<file path="src/rtl/mips_pkg.sv">
// Shared types and constants for the MIPS instruction fetch unit.
package mips_pkg;

   // Fetch sequencer states
   typedef enum logic [1:0] {
      IDLE  = 2'd0,
      FETCH = 2'd1,
      HOLD  = 2'd2,
      DRAIN = 2'd3
   } fetch_state_e;

   // Bit positions of the opcode field inside an instruction word
   localparam int OPCODE_MSB = 31;
   localparam int OPCODE_LSB = 26;

   // PC value loaded by reset unless the instance overrides it
   localparam logic [31:0] RESET_PC_DEFAULT = 32'h0000_0000;

   // Extracts the opcode field that feeds the control unit
   function automatic logic [5:0] getOpcode(input logic [31:0] word);
      return word[OPCODE_MSB:OPCODE_LSB];
   endfunction

endpackage

</file>
<file path="src/rtl/mips_pc_reg.sv">
// Program counter register with its +4 incrementer and branch redirect mux.
// pc_next_o exposes the value the PC takes on the coming edge so the fetch
// sequencer can launch a request at the new address without an extra cycle.
module mips_pc_reg
   import mips_pkg::*;
#(
   parameter int                ADDR_W   = 32,
   parameter logic [ADDR_W-1:0] RESET_PC = ADDR_W'(RESET_PC_DEFAULT)
) (
   input  logic              CLK,
   input  logic              Reset,
   input  logic              load_i,
   input  logic [ADDR_W-1:0] target_i,
   input  logic              inc_i,
   output logic [ADDR_W-1:0] pc_next_o
);

   logic [ADDR_W-1:0] pc_q;
   logic [ADDR_W-1:0] pc_d;

   // Redirect wins over sequential increment; the add wraps modulo 2^ADDR_W
   always_comb begin
      pc_d = pc_q;
      if (load_i) begin
         pc_d = target_i;
      end else if (inc_i) begin
         pc_d = pc_q + ADDR_W'(4);
      end
   end

   // PC storage, returned to RESET_PC whenever reset is low
   always_ff @(posedge CLK or negedge Reset) begin
      if (!Reset) begin
         pc_q <= RESET_PC;
      end else begin
         pc_q <= pc_d;
      end
   end

   assign pc_next_o = pc_d;

endmodule

</file>
<file path="src/rtl/mips_fetch_unit.sv">
// MIPS instruction fetch unit: requests instruction words from memory, holds
// the fetched word for the decoder and follows branch redirects, dropping any
// response that belongs to a request made before the redirect.
// Optional feature macro: FETCH_MISALIGN_CHECK_EN adds a sticky misalign_err
// output and halts fetching on a misaligned branch target until reset; without
// it the low two target bits are simply cleared.
module mips_fetch_unit
   import mips_pkg::*;
#(
   parameter int                ADDR_W   = 32,
   parameter logic [ADDR_W-1:0] RESET_PC = ADDR_W'(RESET_PC_DEFAULT)
) (
   input  logic              CLK,
   input  logic              Reset,
   output logic              imem_req,
   output logic [ADDR_W-1:0] imem_addr,
   input  logic              imem_ready,
   input  logic [31:0]       imem_rdata,
   input  logic              branch_taken,
   input  logic [ADDR_W-1:0] branch_target,
   input  logic              stall,
   output logic              instr_valid,
   output logic [31:0]       instr,
   output logic [5:0]        Opcode,
   output logic [ADDR_W-1:0] pc_out,
   output logic [ADDR_W-1:0] pc_plus4
`ifdef FETCH_MISALIGN_CHECK_EN
   ,
   output logic              misalign_err
`endif
);

   fetch_state_e      state_q;
   logic              req_q;
   logic [ADDR_W-1:0] addr_q;
   logic              valid_q;
   logic [31:0]       instr_q;
   logic [ADDR_W-1:0] pcOut_q;

   logic [ADDR_W-1:0] targetEff;
   logic [ADDR_W-1:0] pcNext;
   logic              haltNow;
   logic              pcLoad;
   logic              pcInc;

`ifdef FETCH_MISALIGN_CHECK_EN
   logic err_q;
   logic misalign;

   assign misalign  = branch_taken && (branch_target[1:0] != 2'b00);
   assign haltNow   = misalign || err_q;
   assign targetEff = branch_target;
`else
   assign haltNow   = 1'b0;
   assign targetEff = branch_target & ~ADDR_W'(3);
`endif

   assign pcLoad = branch_taken && !haltNow;
   assign pcInc  = (state_q == FETCH) && imem_ready && !branch_taken;

   mips_pc_reg #(
      .ADDR_W   (ADDR_W),
      .RESET_PC (RESET_PC)
   ) u_pc_reg (
      .CLK       (CLK),
      .Reset     (Reset),
      .load_i    (pcLoad),
      .target_i  (targetEff),
      .inc_i     (pcInc),
      .pc_next_o (pcNext)
   );

   // Fetch sequencer with registered memory-request and instruction outputs.
   // Every new request is launched at pcNext so a redirect seen on the same
   // edge is honoured immediately; a request already on the bus keeps its
   // address until memory answers, and answers to stale requests are dropped.
   always_ff @(posedge CLK or negedge Reset) begin
      if (!Reset) begin
         state_q <= IDLE;
         req_q   <= 1'b0;
         addr_q  <= '0;
         valid_q <= 1'b0;
         instr_q <= '0;
         pcOut_q <= '0;
`ifdef FETCH_MISALIGN_CHECK_EN
         err_q   <= 1'b0;
`endif
      end else begin
`ifdef FETCH_MISALIGN_CHECK_EN
         if (misalign) begin
            err_q <= 1'b1;
         end
`endif
         if (haltNow) begin
            state_q <= IDLE;
            req_q   <= 1'b0;
            valid_q <= 1'b0;
         end else begin
            case (state_q)
               IDLE: begin
                  state_q <= FETCH;
                  req_q   <= 1'b1;
                  addr_q  <= pcNext;
               end
               FETCH: begin
                  if (branch_taken) begin
                     valid_q <= 1'b0;
                     if (imem_ready) begin
                        addr_q <= pcNext;
                     end else begin
                        state_q <= DRAIN;
                     end
                  end else if (imem_ready) begin
                     instr_q <= imem_rdata;
                     pcOut_q <= addr_q;
                     valid_q <= 1'b1;
                     req_q   <= 1'b0;
                     state_q <= HOLD;
                  end
               end
               HOLD: begin
                  if (branch_taken || !stall) begin
                     valid_q <= 1'b0;
                     req_q   <= 1'b1;
                     addr_q  <= pcNext;
                     state_q <= FETCH;
                  end
               end
               DRAIN: begin
                  if (imem_ready) begin
                     addr_q  <= pcNext;
                     state_q <= FETCH;
                  end
               end
               default: begin
                  state_q <= IDLE;
                  req_q   <= 1'b0;
                  valid_q <= 1'b0;
               end
            endcase
         end
      end
   end

   assign imem_req    = req_q;
   assign imem_addr   = addr_q;
   assign instr_valid = valid_q;
   assign instr       = instr_q;
   assign Opcode      = getOpcode(instr_q);
   assign pc_out      = pcOut_q;
   assign pc_plus4    = pcOut_q + ADDR_W'(4);
`ifdef FETCH_MISALIGN_CHECK_EN
   assign misalign_err = err_q;
`endif

endmodule

</file>
<file path="config.mk">
export PLATFORM = asap7
export DESIGN_NAME = mips_fetch_unit
export DESIGN_NICKNAME = d
export VERILOG_FILES = /design/src/rtl/mips_pkg.sv /design/src/rtl/mips_pc_reg.sv /design/src/rtl/mips_fetch_unit.sv
export SDC_FILE = /design/constraint.sdc
export NUM_CORES = 1
export LEC_CHECK = 0
export BUFFER_PORTS_ARGS = -buffer_cell BUFx4_ASAP7_75t_R
export CAP_MARGIN = 20
export CORE_UTILIZATION = 40
export CORNER = TC
export DETAILED_ROUTE_END_ITERATION = 7
export HOLD_SLACK_MARGIN = 15.0
export SLEW_MARGIN = 20
export SYNTH_ARGS = -nofsm -noshare
export SYNTH_HDL_FRONTEND = slang
export SYNTH_SLANG_ARGS = --single-unit
</file>
<file path="constraint.sdc">
# times in ps, capacitances in fF
create_clock -name CLK -period 1130 [get_ports CLK]
set_clock_uncertainty 15 [all_clocks]
set_input_delay 226 -clock CLK [delete_from_list [all_inputs] [get_ports CLK]]
set_output_delay 226 -clock CLK [all_outputs]
set_load 1 [all_outputs]
</file>
-- Word level (Yosys, flattened, before mapping)
Index checks and enable logic that the tools add are counted.
- $add $sub $neg: 2
- bitwise gates (word level): 1
- reduce and logical (&&, ||, !) cells: 13
- multiplexer cells: 20
- eq/ne operators: 10
- operators by type and width (operator ; number):
    $mux 32 ; 5
    $pmux 32 s4 ; 1
    $add 32x3->32 const B ; 2
    $mux 2 ; 5
    $ne 2x2->1 const B ; 5
    $pmux 2 s4 ; 1
    $reduce_and 4->1 ; 2
    $mux 1 ; 6
    $ne 3x3->1 const B ; 2
    $reduce_and 3->1 ; 2
    $eq 2x2->1 const B ; 2
    $pmux 1 s3 ; 1
    $reduce_bool 3->1 ; 1
    $eq 2x1->1 const B ; 1
    $logic_and 1x1->1 ; 2
    $logic_not 1->1 ; 2
    $logic_not 2->1 ; 1
    $pmux 1 s2 ; 1
    $reduce_and 2->1 ; 1
    $reduce_bool 2->1 ; 1
    $logic_or 1x1->1 ; 1
    $not 1->1 ; 1
- register bits: 132
- logic and storage cells: 53
- output and inout port bits: 136
- input bits: 69

-- Longest topological paths before layout
- depth after elaboration: 8
- depth in mapped cells: 8
- depth with buffers taken out: 5

-- By module
A second synthesis with hierarchy kept.
- cell total of the unflattened synthesis: 729
- area total of the unflattened synthesis: 103.387 µm²
- by module, submodules not included (module ; seq. area each (µm²) ; area an instance (µm²) ; cells each ; times used):
    mips_fetch_unit ; 37.908 ; 74.416 ; 535 ; 1
    mips_pc_reg ; 12.131 ; 28.970 ; 194 ; 1

-- Worst setup path after synthesis
No wires, ideal clock.
- path kind: reg-to-output
- from: reg pcOut_q[2] (netlist: pc_out[2])
- to: out pc_plus4[31]
- data arrival time: 300.4 ps
- path slack: 588.6 ps
- required time: 889.0 ps
- path buffers: 1
- stages on the path, launching flop included: 7
- cells stage by stage: DFFASRHQNx1 > OR5x1 > OR3x1 > BUFx6f > OR4x2 > OR3x1 > XNOR2x1
- cells in the longest elaborated chain, start to end: 1
- ends and longest elaborated chain (what ; line ; text):
    start: declaration ; mips_fetch_unit.sv:38 ; logic [ADDR_W-1:0] pcOut_q;
    start signal: assignment ; mips_fetch_unit.sv:115 ; pcOut_q <= addr_q;
    $add 32x3->32 ; mips_fetch_unit.sv:151 ; assign pc_plus4 = pcOut_q + ADDR_W'(4);
    end: declaration ; mips_fetch_unit.sv:26 ; output logic [ADDR_W-1:0] pc_plus4
Every way passes these cells.

-- Worst setup path after layout
Ends and elaborated chain as after synthesis.

==> flow_metrics.tcl <==
set metrics [dict create \
    synthCells 772 \
    placeableCoreArea_um2 265 \
    min_path_type "register to register" \
    hold_violations 0 \
    final_cell_mix "BUFx4, DFFASRHQNx1, TIEHIx1, INVx1, AO21x1" \
    drive_above_1_share_pct 39.7 \
    cts_tree "built" \
    root_buffer "BUFx4" \
    async_flop_share_pct 100 \
    finalCritPeriodShare_pct 59.9 \
    grt_pass1_wl_mm 3.84 \
    rows 60 \
    clkTransAtPathRegs_ps 17 \
    startpoint_type "register" \
    htree_levels 4 \
    antenna_cells 0 \
    yosys.area_share.simple_pct 21.6 \
    ys_types 35 \
    drtPass1Iterations 4 \
    vias_per_cell 6.64 \
    rsz0062_at_grt "no" \
    netlist_area_um2 108 \
    ys_seq_area_share_pct 46.4 \
    tns_ps 0 \
    fillCellCount 1465 \
    area_growth_pct 30.1 \
    yosys_warnings 1 \
    grt.total_usage_pct 8.79 \
    crit_arrival_ps 436 \
    drt_iter0_markers 172 \
    maxCapViolCount 0 \
    cp-end-kind "output port" \
    post-route-min-period_ps 677 \
    synthXorXnorAreaFrac_pct 5.52 \
    clock_sinks 132 \
    numPortBuffers 202 \
    ant_nets 0 \
    synth-seq-cells 132 \
    finalSetupViolCount 0 \
    synth_comb_area_leader "simple AND/OR/NAND/NOR gates" \
    gr-total-overflow 0 \
    first_global_vias 7178 \
    layout_setup_ws_ps 453 \
    routed_wl_mm 2.50 \
    slew_violations 0 \
    routed-wl-m3_mm 1.11 \
    dp_cells 1178 \
    relSlewSlack_pct 27.2 \
    pre_cts_slack_ps 420 \
    crit_required_ps 889 \
    synth_compound_area_share_pct 18.0 \
    synthAdderAreaFrac_pct 0 \
    nets 1148 \
    insertion_delay_ps 84 \
    power_density_nw_per_um2 4030 \
    drc_errors 0 \
    die-area_um2 339 \
    die_w_um 18.4 \
    wl_m4_um 218 \
    syn_area_per_cell_um2 0.140 \
    critPathKind "register to output port" \
    cts_hold_buf 0 \
    initial_core_util_pct 40.7 \
    chipHeight_um 18.4 \
    path_max_fanout 8 \
    cts_buffers 17 \
    outcome "finished, final reports clean" \
    clock.fmax_ghz 1.48 \
    mostFrequentLayoutCell "BUFx4" \
    cts_setup_buffers 0 \
    vias 8038 \
    cts-resized-gates 0 \
    ir_worst_vdd_uv 1580 \
    wl_per_cell_um 2.07 \
    gp_congestion 0.567 \
    p_total_mw 0.565 \
    io_pins 205 \
    ys.flop_type "DFFASRHQNx1" \
    cts_buffer_depth 2 \
    stdcell_count 1211 \
    grt_max_degree 73 \
    tightest_slew_ps 233 \
    drt-m2-wl_mm 1.03 \
    dp_hpwl_mm 1.86 \
    leakagePower_nw 102 \
]
==> critical path, cell delays in order (launching register included) <==
cell	delay (ps)
DFFASRHQNx1	76
OR5x1	64
OR3x1	58
OR4x2	64
OR3x1	38
XNOR2x1	22
BUFx4	27
==> synthesized netlist by cell type (15+ instances only) <==
library cell	n	area, um2
OR2x2	18	1.57
OR3x1	46	4.02
BUFx2	50	3.65
DFFASRHQNx1	132	50.0
INVx1	117	5.12
AND2x2	60	5.25
OA211x2	17	1.98
AO21x1	79	6.91
XNOR2x2	25	4.01
OA21x2	48	4.90
OR5x1	15	1.75
OR4x1	30	3.06
NAND2x1	53	4.64
==> metrics by stage <==
step | util (%) | cell area (um2) | hold WS, ps
floorplan | - | 114 | 36.1
global placement | 50.7 | 134 | 38.6
detailed placement | 50.7 | 134 | 37.6
CTS | 52.7 | 140 | 39.1
global route | 52.9 | 140 | 41.0
finish | 52.9 | 140 | 39.7
==> per-layer routing <==
metal / share of wire (%) / vias to the layer above / global-route usage (%)
M1: - / 3034 / -
M2: 41 / 4397 / 21.7
M3: 44 / 456 / 15.7
M4: 8.7 / 149 / 2.58
M5: 5.9 / 2 / 3.65
M6: 0 / 0 / 0
M7: 0 / - / 0
==> report_power, final <==
group	total [mW]	leakage [nW]	switching, mW	internal, mW
sequential	0.198	23.6	0.0282	0.170
combinational	0.230	71.1	0.0889	0.141
clock	0.137	7.02	0.0630	0.0744
==> kinds of logic after synthesis <==
logic type / after synthesis
compound gates: 178
simple gates: 253
xor+xnor: 37
buf+inv: 171
other cells: 1
flops: 132
==> worst paths after layout <==
kind / start / endpoint / slack [ps] / cells after the start
max: pc_out[2] / pc_plus4[31] / 453 / 6
min: u_pc_reg.pc_q[1] / u_pc_reg.pc_q[1] / 40 / 1
max reg2reg: state_q[0] / imem_addr[29] / 661 / 6
min reg2reg: u_pc_reg.pc_q[1] / u_pc_reg.pc_q[1] / 40 / 1
max in group asynchronous: Reset / pc_out[24] / 807 / 4
min in group asynchronous: Reset / u_pc_reg.pc_q[10] / 143 / 1
==> flip-flops by register name (all words and copies together) (netlist names) <==
| name | count |
|---|---|
| imem_addr | 32 |
| instr_valid | 1 |
| u_pc_reg.pc_q | 32 |
| imem_req | 1 |
| pc_out | 32 |
| state_q | 2 |
| instr | 32 |
==> area by class of cell <==
cell class | instances | area [um2] | share of cell area [%]
Timing Repair Buffer | 210 | 21.8 | 15.5
Tie cell | 132 | 5.77 | 4.12
Clock inverter | 12 | 1.60 | 1.14
Tap cell | 120 | 3.50 | 2.49
Multi-Input combinational cell | 468 | 48.6 | 34.7
Clock buffer | 19 | 3.75 | 2.67
Sequential cell | 132 | 50.0 | 35.7
Inverter | 118 | 5.19 | 3.70
Power figures use the tool's default switching activity.
